===== src/rtl/nms_scheduler.sv =====
// Whole-frame sequencer for FAST9 non-maximum suppression: scans interior pixels,
// loads centre and neighbour scores into the NMS datapath and reports local maxima.
module nms_scheduler #(
   parameter int IMG_W  = 30,
   parameter int IMG_H  = 30,
   parameter int ADDR_W = 15,
   parameter int BORDER = 3
) (
   input  logic              clock,
   input  logic              reset,
   input  logic              start,
   output logic              busy,
   output logic              done,
   output logic              rd_req,
   output logic [ADDR_W-1:0] rd_addr,
   input  logic              rd_ack,
   input  logic              center_nz,
   output logic [3:0]        adj_number,
   output logic              reg_wr,
   output logic              eval,
   input  logic              is_max,
   output logic              out_valid,
   output logic [ADDR_W-1:0] out_addr,
   output logic [15:0]       corner_count,
   output logic [2:0]        fsm_state
);

   typedef enum logic [2:0] {
      S_IDLE   = 3'd0,
      S_CENTER = 3'd1,
      S_ADJ    = 3'd2,
      S_EVAL   = 3'd3,
      S_RESULT = 3'd4,
      S_NEXT   = 3'd5,
      S_DONE   = 3'd6
   } state_t;

   localparam int X_LAST = IMG_W - 1 - BORDER;
   localparam int Y_LAST = IMG_H - 1 - BORDER;
   localparam logic [ADDR_W-1:0] W_A      = ADDR_W'(IMG_W);
   localparam logic [ADDR_W-1:0] ONE_A    = ADDR_W'(1);
   localparam logic [ADDR_W-1:0] FIRST_A  = ADDR_W'(BORDER * IMG_W + BORDER);
   localparam logic [ADDR_W-1:0] ROW_STEP = ADDR_W'(2 * BORDER + 1);

   state_t            state;
   logic [ADDR_W-1:0] cx;
   logic [ADDR_W-1:0] cy;
   logic [ADDR_W-1:0] c;

   function automatic logic [ADDR_W-1:0] nb(input logic [ADDR_W-1:0] ca, input logic [3:0] k);
      logic [ADDR_W-1:0] a;
      case (k)
         4'd0:    a = ca - W_A - ONE_A;
         4'd1:    a = ca - W_A;
         4'd2:    a = ca - W_A + ONE_A;
         4'd3:    a = ca - ONE_A;
         4'd4:    a = ca + ONE_A;
         4'd5:    a = ca + W_A - ONE_A;
         4'd6:    a = ca + W_A;
         4'd7:    a = ca + W_A + ONE_A;
         default: a = ca;
      endcase
      return a;
   endfunction

   // rd_req is high exactly in CENTER/ADJ, so this is the ack-qualified load strobe.
   assign reg_wr    = rd_req & rd_ack;
   assign fsm_state = state;

   always_ff @(posedge clock) begin
      if (reset) begin
         state        <= S_IDLE;
         busy         <= 1'b0;
         done         <= 1'b0;
         rd_req       <= 1'b0;
         rd_addr      <= '0;
         adj_number   <= '0;
         eval         <= 1'b0;
         out_valid    <= 1'b0;
         out_addr     <= '0;
         corner_count <= '0;
         cx           <= '0;
         cy           <= '0;
         c            <= '0;
      end else begin
         done      <= 1'b0;
         eval      <= 1'b0;
         out_valid <= 1'b0;
         case (state)
            S_IDLE: begin
               if (start) begin
                  corner_count <= '0;
                  cx           <= ADDR_W'(BORDER);
                  cy           <= ADDR_W'(BORDER);
                  c            <= FIRST_A;
                  rd_req       <= 1'b1;
                  rd_addr      <= FIRST_A;
                  adj_number   <= 4'd8;
                  busy         <= 1'b1;
                  state        <= S_CENTER;
               end
            end
            S_CENTER: begin
               if (rd_ack) begin
                  if (center_nz) begin
                     rd_addr    <= nb(c, 4'd0);
                     adj_number <= 4'd0;
                     state      <= S_ADJ;
                  end else begin
                     rd_req <= 1'b0;
                     state  <= S_NEXT;
                  end
               end
            end
            S_ADJ: begin
               if (rd_ack) begin
                  if (adj_number == 4'd7) begin
                     rd_req <= 1'b0;
                     eval   <= 1'b1;
                     state  <= S_EVAL;
                  end else begin
                     adj_number <= adj_number + 4'd1;
                     rd_addr    <= nb(c, adj_number + 4'd1);
                  end
               end
            end
            S_EVAL: state <= S_RESULT;
            S_RESULT: begin
               if (is_max) begin
                  out_valid <= 1'b1;
                  out_addr  <= c;
                  if (corner_count != 16'hFFFF) corner_count <= corner_count + 16'd1;
               end
               state <= S_NEXT;
            end
            S_NEXT: begin
               if (cx == ADDR_W'(X_LAST) && cy == ADDR_W'(Y_LAST)) begin
                  done  <= 1'b1;
                  state <= S_DONE;
               end else begin
                  // Stepping past the last column skips both borders to reach the next row.
                  if (cx == ADDR_W'(X_LAST)) begin
                     cx      <= ADDR_W'(BORDER);
                     cy      <= cy + ONE_A;
                     c       <= c + ROW_STEP;
                     rd_addr <= c + ROW_STEP;
                  end else begin
                     cx      <= cx + ONE_A;
                     c       <= c + ONE_A;
                     rd_addr <= c + ONE_A;
                  end
                  rd_req     <= 1'b1;
                  adj_number <= 4'd8;
                  state      <= S_CENTER;
               end
            end
            S_DONE: begin
               busy  <= 1'b0;
               state <= S_IDLE;
            end
            default: state <= S_IDLE;
         endcase
      end
   end

endmodule


===== config.mk =====
export PLATFORM = asap7
export DESIGN_NAME = nms_scheduler
export DESIGN_NICKNAME = d
export VERILOG_FILES = /design/src/rtl/nms_scheduler.sv
export SDC_FILE = /design/constraint.sdc
export NUM_CORES = 1
export LEC_CHECK = 0
export BUFFER_PORTS_ARGS = -buffer_cell BUFx2_ASAP7_75t_R
export CAP_MARGIN = 20
export CORE_UTILIZATION = 59
export CORNER = WC
export DETAILED_ROUTE_END_ITERATION = 10
export PLACE_DENSITY = 0.83
export SYNTH_ARGS = -nofsm -noshare
export SYNTH_HDL_FRONTEND = slang
export SYNTH_SLANG_ARGS = --single-unit

===== constraint.sdc =====
# times in ps, capacitances in fF
create_clock -name clock -period 1630 [get_ports clock]
set_clock_uncertainty 20 [all_clocks]
set_input_delay 244.5 -clock clock [delete_from_list [all_inputs] [get_ports clock]]
set_output_delay 244.5 -clock clock [all_outputs]
set_load 10 [all_outputs]

### Word level (Yosys, flattened, before mapping)

Index checks and enable logic that the tools add are counted.

| cells by class | value |
|---|---|
| bitwise operators | 5 |
| mux-type cells | 46 |
| reductions and logical operators | 18 |
| $add $sub $neg | 13 |
| eq/ne operators | 28 |

Operators by type and width:

| kind | count |
|---|---|
| $mux 15 | 12 |
| $pmux 15 s8 | 1 |
| $pmux 15 s2 | 3 |
| $add 15x1->15 const B | 5 |
| $pmux 15 s4 | 1 |
| $mux 16 | 3 |
| $sub 15x1->15 const B | 3 |
| $pmux 16 s2 | 1 |
| $eq 15x5->1 const B | 2 |
| $mux 4 | 6 |
| $ne 2x2->1 const B | 11 |
| $eq 4x3->1 const B | 5 |
| $mux 3 | 6 |
| $pmux 3 s6 | 1 |
| $add 16x1->16 const B | 1 |
| $ne 16x16->1 const B | 1 |
| $pmux 4 s4 | 1 |
| $add 15x3->15 const B | 1 |
| $add 15x5->15 const B | 1 |
| $sub 15x5->15 const B | 1 |
| $reduce_and 7->1 | 2 |
| $reduce_and 4->1 | 3 |
| $eq 3x3->1 const B | 3 |
| $mux 1 | 9 |
| 18 further kinds | 27 |

| storage, ports and cells | value |
|---|---|
| word-level logic and storage cells | 123 |
| register bits | 103 |
| output and inout bits | 59 |
| input bits | 6 |

### Longest topological paths before layout

Gate-level depths: netlist (run 1).

| logic depth | value |
|---|---|
| depth in word-level cells | 6 |
| mapped depth | 13 |
| mapped depth without buffers | 8 |

### Worst setup path before layout (run 1)

Ideal clock, no wire load.

| path | value |
|---|---|
| path kind | reg2reg |
| start point | reg state[2], in the netlist fsm_state[2] |
| end point | reg rd_addr[14] |
| arrival | 621.6 ps |
| path buffers | 3 |
| clock period less this slack | 669.9 ps |
| slack | 960.1 ps |
| stages on the path, launching flop included | 12 |
| data required time | 1581.7 ps |
| library setup time | 28.3 ps |
| path through | DFFHQNx1 -> INVx1 -> AND3x1 -> BUFx2 -> AND2x2 -> AND2x2 -> OR4x1 -> BUFx2 -> BUFx2 -> AOI211x1 -> AOI221x1 -> OA21x2 |

| between the ends | value |
|---|---|
| longest elaborated chain between the ends | 3 |

RTL lines:

| item | RTL line | text |
|---|---|---|
| from (decl) | 45 | `state_t state;` |
| from (signal assigned) | 72 | `state <= S_IDLE;` |
| from (signal assigned) | 100 | `state <= S_CENTER;` |
| from (signal assigned) | 108 | `state <= S_ADJ;` |
| $eq 3x2->1 (tied with other cells) | 89 | `case (state)` |
| $ne 2x2->1 (no line) or $reduce_bool 4->1 (tied branches) | - |  |
| $reduce_and 7->1 (no line) | - |  |
| to (signal assigned) | 106 | `rd_addr <= nb(c, 4'd0);` |
| to (signal assigned) | 123 | `rd_addr <= nb(c, adj_number + 4'd1);` |
| to (signal assigned) | 146 | `rd_addr <= c + ROW_STEP;` |
| to (decl) | 15 | `output logic [ADDR_W-1:0] rd_addr,` |

Parallel ways exist; a longest one is shown, timed or not.
A chain may end at the register's enable or synchronous reset.

### Final worst setup path (run 1)

| path | value |
|---|---|
| start point | reg state[2], in the netlist fsm_state[2] |
| end point | reg rd_addr[10] |

The elaborated chain is that of the path after synthesis.

==> flow_metrics.py, run 1 <==
metrics = {
    "pwr": {
        "leakagePower_uw": 1.70,
        "power.share.switching_pct": 46.2,
        "pwr-share-seq_pct": 24.8,
        "comb_power_share_pct": 64.5,
        "p_int_uw": 194,
        "power.share.clock_pct": 10.7,
        "power.density_nw_per_um2": 2730,
        "ir_drop_v": 0.00145,
        "switching_power_uw": 168,
    },
    "sta": {
        "hold_viol_final": 0,
        "post-route-worst-setup-slack_ps": 748,
        "timing.setup.tns_ps": 0,
        "rsz0062_at_grt": "false",
        "layout_min_cycle_time_ps": 882,
        "slew_viol_final": 0,
        "fin_crit_sh_pct": 54.1,
        "tightestPinTransition_ps": 261,
        "fmax_ghz": 1.13,
        "timing.final.setup_violations": 0,
        "fin_worst_hold_slack_ps": 72.7,
        "relSlewSlack_pct": 18.3,
    },
    "synthesis": {
        "synthesis.instances": 1095,
        "syn_avg_cell_area_um2": 0.118,
        "ys_types": 38,
        "synth_flop_cell": "DFFHQNx1_ASAP7_75t_R",
        "synth_area_um2": 129,
        "synthesis.yosys.warnings": 1,
        "synth.ff_latch_count": 103,
        "postSynth.asyncResetShare_pct": 0,
        "syn-num-nets": 1101,
        "sequential_element_share_of_the_synthesized_area_pct": 23.2,
    },
    "floorplanning": {
        "floorplan.io_pins": 65,
        "rows": 54,
        "floorplan.die_area_um2": 283,
        "initial_core_util_pct": 60.2,
        "placeableCoreArea_um2": 215,
        "die_w_um": 16.8,
        "die_h_um": 16.8,
    },
    "worst_setup_path": {
        "arrival_ps": 947,
        "largest_delay_share_family_worst_path": "simple AND/OR/NAND/NOR gates",
        "worst_r2r_src": "fsm_state[2]$_SDFFE_PP0P_",
        "crit_path_frequent_cell": "AND2x2_ASAP7_75t_R",
        "critical_path.startpoint": "fsm_state[2]$_SDFFE_PP0P_",
        "cpMaxStageDelayCell": "AND3x1_ASAP7_75t_R",
        "worst_setup_end_kind": "flip-flop",
        "setup.worst_path.class": "flip-flop to flip-flop",
        "biggest_fanout_along_the_worst_timing_path": 37,
        "startpoint_type": "flip-flop",
        "cell_chain_of_the_critical_path": "INVx1, AND3x1, AND2x2, AND2x2, OR4x1, BUFx2, AO221x1, OA211x2, OA31x2",
        "worst_ep_required_time_ps": 1695,
        "critical_path.max_stage_delay_ps": 153,
        "critical_path_buf_inv_count": 2,
    },
    "hold_path": {
        "timing.hold.worst.start": "corner_count[10]$_SDFFE_PP0P_",
        "hold_class": "flip-flop to flip-flop",
    },
    "placement": {
        "post-place-ws_ps": 772,
        "place.gp.congestion": 0.608,
        "dp.final_hpwl_um": 2100,
        "io_buffers": 64,
        "place_inst": 1167,
    },
    "clock_network": {
        "ctsHtreeMaxLevel": 3,
        "clkTransAtPathRegs_ps": 62,
        "insertion_delay_ps": 109,
        "tritoncts_clock_tree": "built",
        "cts_sinks": 103,
        "cts.repair_timing.setup_buffer_count": 0,
        "clockBufferDepth": 2,
        "post_cts_resized": 0,
        "cts_hold_repair.buffers": 0,
        "cts_made_buffers": 9,
        "clock-root-buffer": "BUFx4_ASAP7_75t_R",
    },
    "grt": {
        "grt_start_max_net_pins": 38,
        "grt-ovfl-total": 0,
        "grt_use_total_pct": 11.9,
        "grt_pass1_vias": 8768,
        "grt_first_pass_wirelength_um": 4420,
    },
    "final_layout": {
        "area.growth.synth_to_final_pct": 2.65,
        "insertedDiodeCount": 0,
        "final-instance-count-excl-fill": 1183,
        "finish.utilization_pct": 61.8,
        "layout-drive-gt1-share_pct": 34.0,
        "nets": 1076,
    },
    "route": {
        "final_antenna_net_count": 0,
        "route.detailed.drc": 0,
        "drt-initial-drc-count": 357,
        "routed_wirelength_um": 2820,
        "avgRoutedWirePerCell_um": 2.38,
        "detail_route.first_pass.iterations": 4,
        "dr_vias": 10100,
        "via_per_inst": 8.51,
    },
    "outcome": {
        "run_status": "complete, no violations",
    },
    "run": {
        "maxCapViolCount": 0,
    },
}
[worst register-to-register path: stages, from the launching register on]
cell	delay, ps
DFFHQNx1_ASAP7_75t_R	146
INVx1_ASAP7_75t_R	64
AND3x1_ASAP7_75t_R	153
AND2x2_ASAP7_75t_R	90
AND2x2_ASAP7_75t_R	45
OR4x1_ASAP7_75t_R	37
BUFx2_ASAP7_75t_R	128
AO221x1_ASAP7_75t_R	95
OA211x2_ASAP7_75t_R	43
OA31x2_ASAP7_75t_R	40
[cell families (layout without fill, tap and decap cells)]
logic type	count (synthesis)	after routing	share of synthesized area [%]
AND/OR/NAND/NOR	396	396	28.4
AO/OA/AOI/OAI	317	317	28.9
buffers and inverters	199	179	9.56
flip-flops	103	103	23.2
XOR/XNOR	79	79	9.79
adder cells (fa/ha/maj)	1	1	0.101
[registers in the layout (all words and copies together), names as in the netlist]
signal and flops:
corner_count 16, rd_req 1, rd_addr 15, adj_number 4, fsm_state 3, out_valid 1
out_addr 15, c 15, eval 1, busy 1, cx 15, done 1
cy 15
[worst paths after layout]
path                                   end  slack (ps)  cells past startpoint
min          corner_count[10]$_SDFFE_PP0P_          73                      1
min reg2reg  corner_count[10]$_SDFFE_PP0P_          73                      1
max               rd_addr[10]$_SDFFE_PP0P_         748                      9
max reg2reg       rd_addr[10]$_SDFFE_PP0P_         748                      9
[per-layer routing]
| metal | routed length, um | up-vias | GRT usage (%) |
|---|---|---|---|
| M1 | - | 3823 | - |
| M2 | 991 | 5379 | 28.7 |
| M3 | 1360 | 805 | 23.1 |
| M4 | 419 | 61 | 4.07 |
| M5 | 49 | 0 | 1.94 |
| M6 | 0 | 0 | 0 |
| M7 | 0 | - | 0 |
[synthesized netlist by cell type, types with 34 or more instances]
| cell type | n | area [um^2] |
|---|---|---|
| OAI21x1_ASAP7_75t_R | 38 | 4.43 |
| AND3x1_ASAP7_75t_R | 56 | 4.90 |
| XNOR2x2_ASAP7_75t_R | 59 | 9.46 |
| OA21x2_ASAP7_75t_R | 53 | 5.41 |
| OR3x1_ASAP7_75t_R | 55 | 4.81 |
| NAND2x1_ASAP7_75t_R | 81 | 7.09 |
| AO221x1_ASAP7_75t_R | 34 | 4.96 |
| INVx1_ASAP7_75t_R | 87 | 3.81 |
| AND2x2_ASAP7_75t_R | 60 | 5.25 |
| DFFHQNx1_ASAP7_75t_R | 103 | 30.0 |
| AO21x1_ASAP7_75t_R | 70 | 6.12 |
| NOR2x1_ASAP7_75t_R | 35 | 3.06 |
| OA211x2_ASAP7_75t_R | 45 | 5.25 |
| BUFx2_ASAP7_75t_R | 100 | 7.29 |
[power by group through the flow]
stage / registers [uW] / clock network, uW / logic [uW]
floorplan: 83.3 / 0 / 223
global placement: 92.3 / 0 / 229
detailed placement: 92.6 / 0 / 231
CTS: 89.8 / 39.1 / 232
global route: 91.0 / 40.7 / 243
finish: 90.2 / 38.7 / 234
[final cells by class]
type	count	area (um^2)
Clock buffer	9	0.919
Clock inverter	7	2.38
Sequential cell	103	30.0
Fill cell	1120	82.0
Multi-Input combinational cell	793	87.1
Inverter	87	3.82
Timing Repair Buffer	76	5.54
Tap cell	108	3.15
[cell usage in the layout, fill, tap and decap left out, types with 4 or more instances in the layout]
cell type / Yosys / layout
AOI21x1_ASAP7_75t_R: 25 / 25
AO32x1_ASAP7_75t_R: 12 / 12
XNOR2x2_ASAP7_75t_R: 59 / 59
OR2x2_ASAP7_75t_R: 26 / 26
AND5x1_ASAP7_75t_R: 6 / 6
NOR3x1_ASAP7_75t_R: 7 / 7
NAND2x1_ASAP7_75t_R: 81 / 81
OAI21x1_ASAP7_75t_R: 38 / 38
AOI22x1_ASAP7_75t_R: 4 / 4
AND4x1_ASAP7_75t_R: 28 / 28
INVx1_ASAP7_75t_R: 87 / 86
AOI221x1_ASAP7_75t_R: 4 / 4
NOR2x1_ASAP7_75t_R: 35 / 35
OA211x2_ASAP7_75t_R: 45 / 45
AND3x1_ASAP7_75t_R: 56 / 56
OR5x1_ASAP7_75t_R: 11 / 11
NAND3x1_ASAP7_75t_R: 5 / 5
OA21x2_ASAP7_75t_R: 53 / 53
AND2x2_ASAP7_75t_R: 60 / 60
BUFx4_ASAP7_75t_R: 0 / 9
AO21x1_ASAP7_75t_R: 70 / 70
DFFHQNx1_ASAP7_75t_R: 103 / 103
AO22x1_ASAP7_75t_R: 8 / 8
OR4x1_ASAP7_75t_R: 25 / 25
OR3x1_ASAP7_75t_R: 55 / 55
BUFx2_ASAP7_75t_R: 100 / 76
XOR2x2_ASAP7_75t_R: 20 / 20
AO221x1_ASAP7_75t_R: 34 / 34
AOI211x1_ASAP7_75t_R: 16 / 16
[through the flow]
stage          power [uW]  cell area [um^2]
3_3_place_gp          322               130
5_1_grt               375               133
2_1_floorplan         307               129
4_1_cts               361               133
6_report              363               133
3_5_place_dp          324               130
Note: power is estimated with default switching activity, not from simulation.
==> run 2, diff against run 1 <==
==> constraint.sdc (replaced) <==
# times in ps, capacitances in fF
create_clock -name clock -period 921 [get_ports clock]
set_clock_uncertainty 20 [all_clocks]
set_input_delay 138.15 -clock clock [delete_from_list [all_inputs] [get_ports clock]]
set_output_delay 138.15 -clock clock [all_outputs]
set_load 10 [all_outputs]
==> run 2 against run 1 <==
Net effect: flip-flop and latch count is the same; final area increased by 0.32%; global-route usage about the same; worst hold slack worse by 31 ps; critical path depth decreased by 1; count of clock-buffer cells in the layout unchanged; combinational power is 79% higher; cell count up 0.34%; power grew 77%; setup slack worse by 570 ps; largest cell class unchanged.
==> flow_metrics.py, run 2 (synthesized netlist as in run 1, its figures left out) <==
metrics = {
    "worst_setup_path": {
        "startpoint_type": "flip-flop",
        "largest_delay_share_family_worst_path": "simple AND/OR/NAND/NOR gates",
        "critical_path.max_stage_delay_ps": 182,
        "biggest_fanout_along_the_worst_timing_path": 20,
        "worst_setup_end_kind": "flip-flop",
        "worst_ep_required_time_ps": 982,
        "cell_chain_of_the_critical_path": "NOR2x1, NAND2x1, AND2x2, AO221x1, AND5x1, XOR2x2, OA211x2, AOI21x1",
        "arrival_ps": 806,
        "cpMaxStageDelayCell": "DFFHQNx1_ASAP7_75t_R",
        "critical_path_buf_inv_count": 0,
        "setup.worst_path.class": "flip-flop to flip-flop",
    },
    "clock_network": {
        "insertion_delay_ps": 106,
        "cts.repair_timing.setup_buffer_count": 0,
        "clockBufferDepth": 2,
        "cts_hold_repair.buffers": 0,
        "clkTransAtPathRegs_ps": 57,
        "cts_sinks": 103,
        "cts_made_buffers": 9,
        "post_cts_resized": 0,
        "ctsHtreeMaxLevel": 3,
        "clock-root-buffer": "BUFx4_ASAP7_75t_R",
        "tritoncts_clock_tree": "built",
    },
    "pwr": {
        "power.share.clock_pct": 10.7,
        "ir_drop_v": 0.00218,
        "p_int_uw": 342,
        "switching_power_uw": 301,
        "pwr-share-seq_pct": 24.1,
        "power.density_nw_per_um2": 4830,
        "leakagePower_uw": 1.71,
        "comb_power_share_pct": 65.2,
        "power.share.switching_pct": 46.7,
    },
    "floorplanning": {
        "die_w_um": 16.8,
        "placeableCoreArea_um2": 215,
        "die_h_um": 16.8,
        "initial_core_util_pct": 60.2,
        "floorplan.die_area_um2": 283,
        "floorplan.io_pins": 65,
        "rows": 54,
    },
    "grt": {
        "grt_start_max_net_pins": 53,
        "grt-ovfl-total": 0,
        "grt_use_total_pct": 11.8,
        "grt_pass1_vias": 8750,
        "grt_first_pass_wirelength_um": 4410,
    },
    "sta": {
        "timing.setup.tns_ps": 0,
        "layout_min_cycle_time_ps": 745,
        "tightestPinTransition_ps": 250,
        "timing.final.setup_violations": 0,
        "fmax_ghz": 1.34,
        "relSlewSlack_pct": 21.9,
        "rsz0062_at_grt": "false",
        "fin_crit_sh_pct": 80.9,
        "hold_viol_final": 0,
        "fin_worst_hold_slack_ps": 41.7,
        "slew_viol_final": 0,
    },
    "final_layout": {
        "multi_input_combinational_cell_area_um2": 87.1,
        "finish.utilization_pct": 62.0,
        "area.growth.synth_to_final_pct": 2.97,
        "insertedDiodeCount": 0,
        "max_flop_register": "corner_count",
        "largest_register_ffs": 16,
        "layout-drive-gt1-share_pct": 34.2,
        "filler_cell_count": 1110,
        "final_common_cell": "DFFHQNx1_ASAP7_75t_R",
        "final-instance-count-excl-fill": 1187,
        "nets": 1080,
        "final_cell_mix": "DFFHQNx1_ASAP7_75t_R, INVx1_ASAP7_75t_R, NAND2x1_ASAP7_75t_R",
        "seqCellArea_um2": 30.0,
    },
    "route": {
        "via_per_inst": 8.57,
        "final_antenna_net_count": 0,
        "avgRoutedWirePerCell_um": 2.37,
        "dr_vias": 10200,
        "drt-initial-drc-count": 341,
        "route.detailed.drc": 0,
        "routed_wirelength_um": 2810,
        "detail_route.first_pass.iterations": 5,
    },
    "placement": {
        "place.gp.congestion": 0.622,
        "place_inst": 1171,
        "dp.final_hpwl_um": 2100,
        "io_buffers": 64,
    },
    "outcome": {
        "run_status": "complete, no violations",
    },
    "hold_path": {
        "hold_class": "primary input to flip-flop",
    },
    "run": {
        "maxCapViolCount": 0,
    },
}
-- run 2: area by class of cell --
| class | instances | share of cell area (%) |
|---|---|---|
| Clock inverter | 7 | 1.88 |
| Tap cell | 108 | 2.36 |
| Multi-Input combinational cell | 793 | 65.3 |
| Inverter | 87 | 2.87 |
| Timing Repair Buffer | 80 | 4.37 |
| Sequential cell | 103 | 22.5 |
| Clock buffer | 9 | 0.689 |
-- run 2: worst paths after layout --
| path | startpoint | to | slack (ps) | cells after the start |
|---|---|---|---|---|
| hold reg to reg | corner_count[10]$_SDFFE_PP0P_ | corner_count[10]$_SDFFE_PP0P_ | 73 | 1 |
| setup reg to reg | adj_number[2]$_SDFFE_PP0P_ | rd_addr[11]$_SDFFE_PP0P_ | 176 | 8 |
| hold / removal | rd_ack | eval$_SDFF_PP0_ | 42 | 2 |
| setup / recovery | adj_number[2]$_SDFFE_PP0P_ | rd_addr[11]$_SDFFE_PP0P_ | 176 | 8 |
-- run 2: metal layers --
metal | global-route usage, % | wire (um) | vias to the layer above
M7 | 0 | 1 | -
M6 | 0 | 5 | 2
M5 | 2.61 | 68 | 12
M4 | 3.49 | 399 | 83
M3 | 22.9 | 1310 | 874
M2 | 28.7 | 1020 | 5368
M1 | - | - | 3831
-- run 2: through the flow --
stage | instance area [um^2] | setup WS, ps | total power, uW
2_1_floorplan | 129 | 251 | 541
3_3_place_gp | 130 | 216 | 571
3_5_place_dp | 130 | 207 | 574
4_1_cts | 133 | 192 | 640
5_1_grt | 133 | 158 | 664
6_report | 133 | 176 | 644
-- run 2: power by group through the flow --
stage	combinational, uW	clock, uW	sequential (uW)
floorplan	394	0	147
global placement	412	0	159
detailed placement	415	0	160
CTS	416	69.2	155
global route	435	72.5	157
finish	420	68.6	155
==> run 3, diff against run 2 <==
==> constraint.sdc (replaced) <==
# times in ps, capacitances in fF
create_clock -name clock -period 730 [get_ports clock]
set_clock_uncertainty 20 [all_clocks]
set_input_delay 109.5 -clock clock [delete_from_list [all_inputs] [get_ports clock]]
set_output_delay 109.5 -clock clock [all_outputs]
set_load 10 [all_outputs]
==> run 3 against run 2 <==
Net effect: register-to-register slack got worse by 110 ps; die area unchanged; clock power increased by 20%; worst hold slack got worse by 35 ps; non-clock buffer count increased by 23; critical path depth unchanged; final area increased by 0.90%; largest cell class unchanged.
==> flow_metrics.py, run 3 (synthesized netlist as in run 1, its figures left out) <==
metrics = {
    "worst_setup_path": {
        "startpoint_type": "flip-flop",
        "cell_chain_of_the_critical_path": "OR4x1, AND4x1, XNOR2x2, AND2x2, OR5x1, AO221x1, OR3x1, AO32x1",
        "critical_path_buf_inv_count": 0,
        "worst_setup_end_kind": "flip-flop",
        "arrival_ps": 749,
        "worst_r2r_src": "c[4]$_SDFFE_PP0P_",
        "largest_delay_share_family_worst_path": "simple AND/OR/NAND/NOR gates",
        "setup.worst_path.class": "flip-flop to flip-flop",
        "biggest_fanout_along_the_worst_timing_path": 10,
        "critical_path.startpoint": "c[4]$_SDFFE_PP0P_",
        "cpMaxStageDelayCell": "DFFHQNx1_ASAP7_75t_R",
        "worst_ep_required_time_ps": 814,
        "critical_path.max_stage_delay_ps": 129,
    },
    "sta": {
        "rsz0062_at_grt": "false",
        "slew_viol_final": 0,
        "relSlewSlack_pct": 23.8,
        "fin_crit_sh_pct": 91.1,
        "layout_min_cycle_time_ps": 665,
        "tightestPinTransition_ps": 244,
        "post-route-worst-setup-slack_ps": 65.0,
        "hold_viol_final": 0,
        "timing.setup.tns_ps": 0,
        "fmax_ghz": 1.50,
        "timing.final.setup_violations": 0,
    },
    "route": {
        "avgRoutedWirePerCell_um": 2.39,
        "route.detailed.drc": 0,
        "final_antenna_net_count": 0,
        "detail_route.first_pass.iterations": 4,
        "drt-initial-drc-count": 363,
        "via_per_inst": 8.62,
        "routed_wirelength_um": 2890,
        "dr_vias": 10400,
    },
    "pwr": {
        "ir_drop_v": 0.00294,
        "p_int_uw": 433,
        "pwr-share-seq_pct": 23.1,
        "power.share.clock_pct": 10.1,
        "power.density_nw_per_um2": 6050,
        "power.share.switching_pct": 46.6,
        "switching_power_uw": 379,
        "leakagePower_uw": 1.74,
        "comb_power_share_pct": 66.8,
    },
    "clock_network": {
        "cts_hold_repair.buffers": 0,
        "post_cts_resized": 0,
        "cts.repair_timing.setup_buffer_count": 0,
        "clock-root-buffer": "BUFx4_ASAP7_75t_R",
        "tritoncts_clock_tree": "built",
        "clkTransAtPathRegs_ps": 59,
        "insertion_delay_ps": 106,
        "clockBufferDepth": 2,
        "ctsHtreeMaxLevel": 3,
        "cts_sinks": 103,
        "cts_made_buffers": 9,
    },
    "hold_path": {
        "hold_class": "primary input to flip-flop",
        "timing.hold.worst.start": "rd_ack",
    },
    "floorplanning": {
        "initial_core_util_pct": 60.2,
        "rows": 54,
        "floorplan.die_area_um2": 283,
        "placeableCoreArea_um2": 215,
        "die_h_um": 16.8,
        "die_w_um": 16.8,
        "floorplan.io_pins": 65,
    },
    "final_layout": {
        "area.growth.synth_to_final_pct": 3.90,
        "largest_register_ffs": 16,
        "max_flop_register": "corner_count",
        "layout-drive-gt1-share_pct": 35.6,
        "final_common_cell": "DFFHQNx1_ASAP7_75t_R",
        "final_cell_mix": "DFFHQNx1_ASAP7_75t_R, BUFx2_ASAP7_75t_R, INVx1_ASAP7_75t_R",
        "nets": 1103,
        "insertedDiodeCount": 0,
    },
    "grt": {
        "grt_start_max_net_pins": 30,
        "grt-ovfl-total": 0,
        "grt_pass1_vias": 8886,
        "grt_first_pass_wirelength_um": 4520,
        "grt_use_total_pct": 12.1,
    },
    "run": {
        "maxCapViolCount": 0,
    },
    "placement": {
        "io_buffers": 64,
        "place.gp.congestion": 0.626,
        "dp.final_hpwl_um": 2160,
        "post-place-ws_ps": 82.6,
    },
    "outcome": {
        "run_status": "complete, no violations",
    },
}
## run 3: path summary, 6_finish.rpt
kind	end	slack [ps]	cells past startpoint
min	eval$_SDFF_PP0_	7	2
max	rd_addr[12]$_SDFFE_PP0P_	65	8
min reg2reg	corner_count[10]$_SDFFE_PP0P_	74	1
max reg2reg	rd_addr[12]$_SDFFE_PP0P_	65	8
## run 3: layout make-up
class | instances | area, um^2
Fill cell | 1144 | 80.4
Tap cell | 108 | 3.15
Timing Repair Buffer | 103 | 7.61
Inverter | 87 | 3.82
Clock inverter | 7 | 1.92
Sequential cell | 103 | 30.0
Clock buffer | 9 | 0.919
Multi-Input combinational cell | 793 | 87.1
## run 3: through the flow
step	hold WS [ps]	area, um^2	instances	util [%]	power (uW)
floorplan	68.2	129	1095	-	683
finish	7.04	135	1210	62.6	814
global route	2.62	135	1210	62.6	838
detailed placement	73.7	132	1194	61.3	729
global placement	71.6	132	1194	61.3	726
CTS	5.10	135	1210	62.6	808
## run 3: per-layer routing
metal | routed length (um) | part of all wire [%] | GRT usage [%]
M7 | 0 | 0 | 0.0404
M6 | 6 | 0.21 | 0.134
M5 | 66 | 2.3 | 2.69
M4 | 423 | 15 | 3.96
M3 | 1370 | 47 | 23.6
M2 | 1020 | 35 | 28.9
## run 3: power groups by stage
stage	Sequential, uW	Combinational [uW]	Clock (uW)
global route	189	562	86.7
detailed placement	194	536	0
CTS	188	537	83.0
floorplan	186	497	0
finish	188	544	82.6
global placement	193	533	0
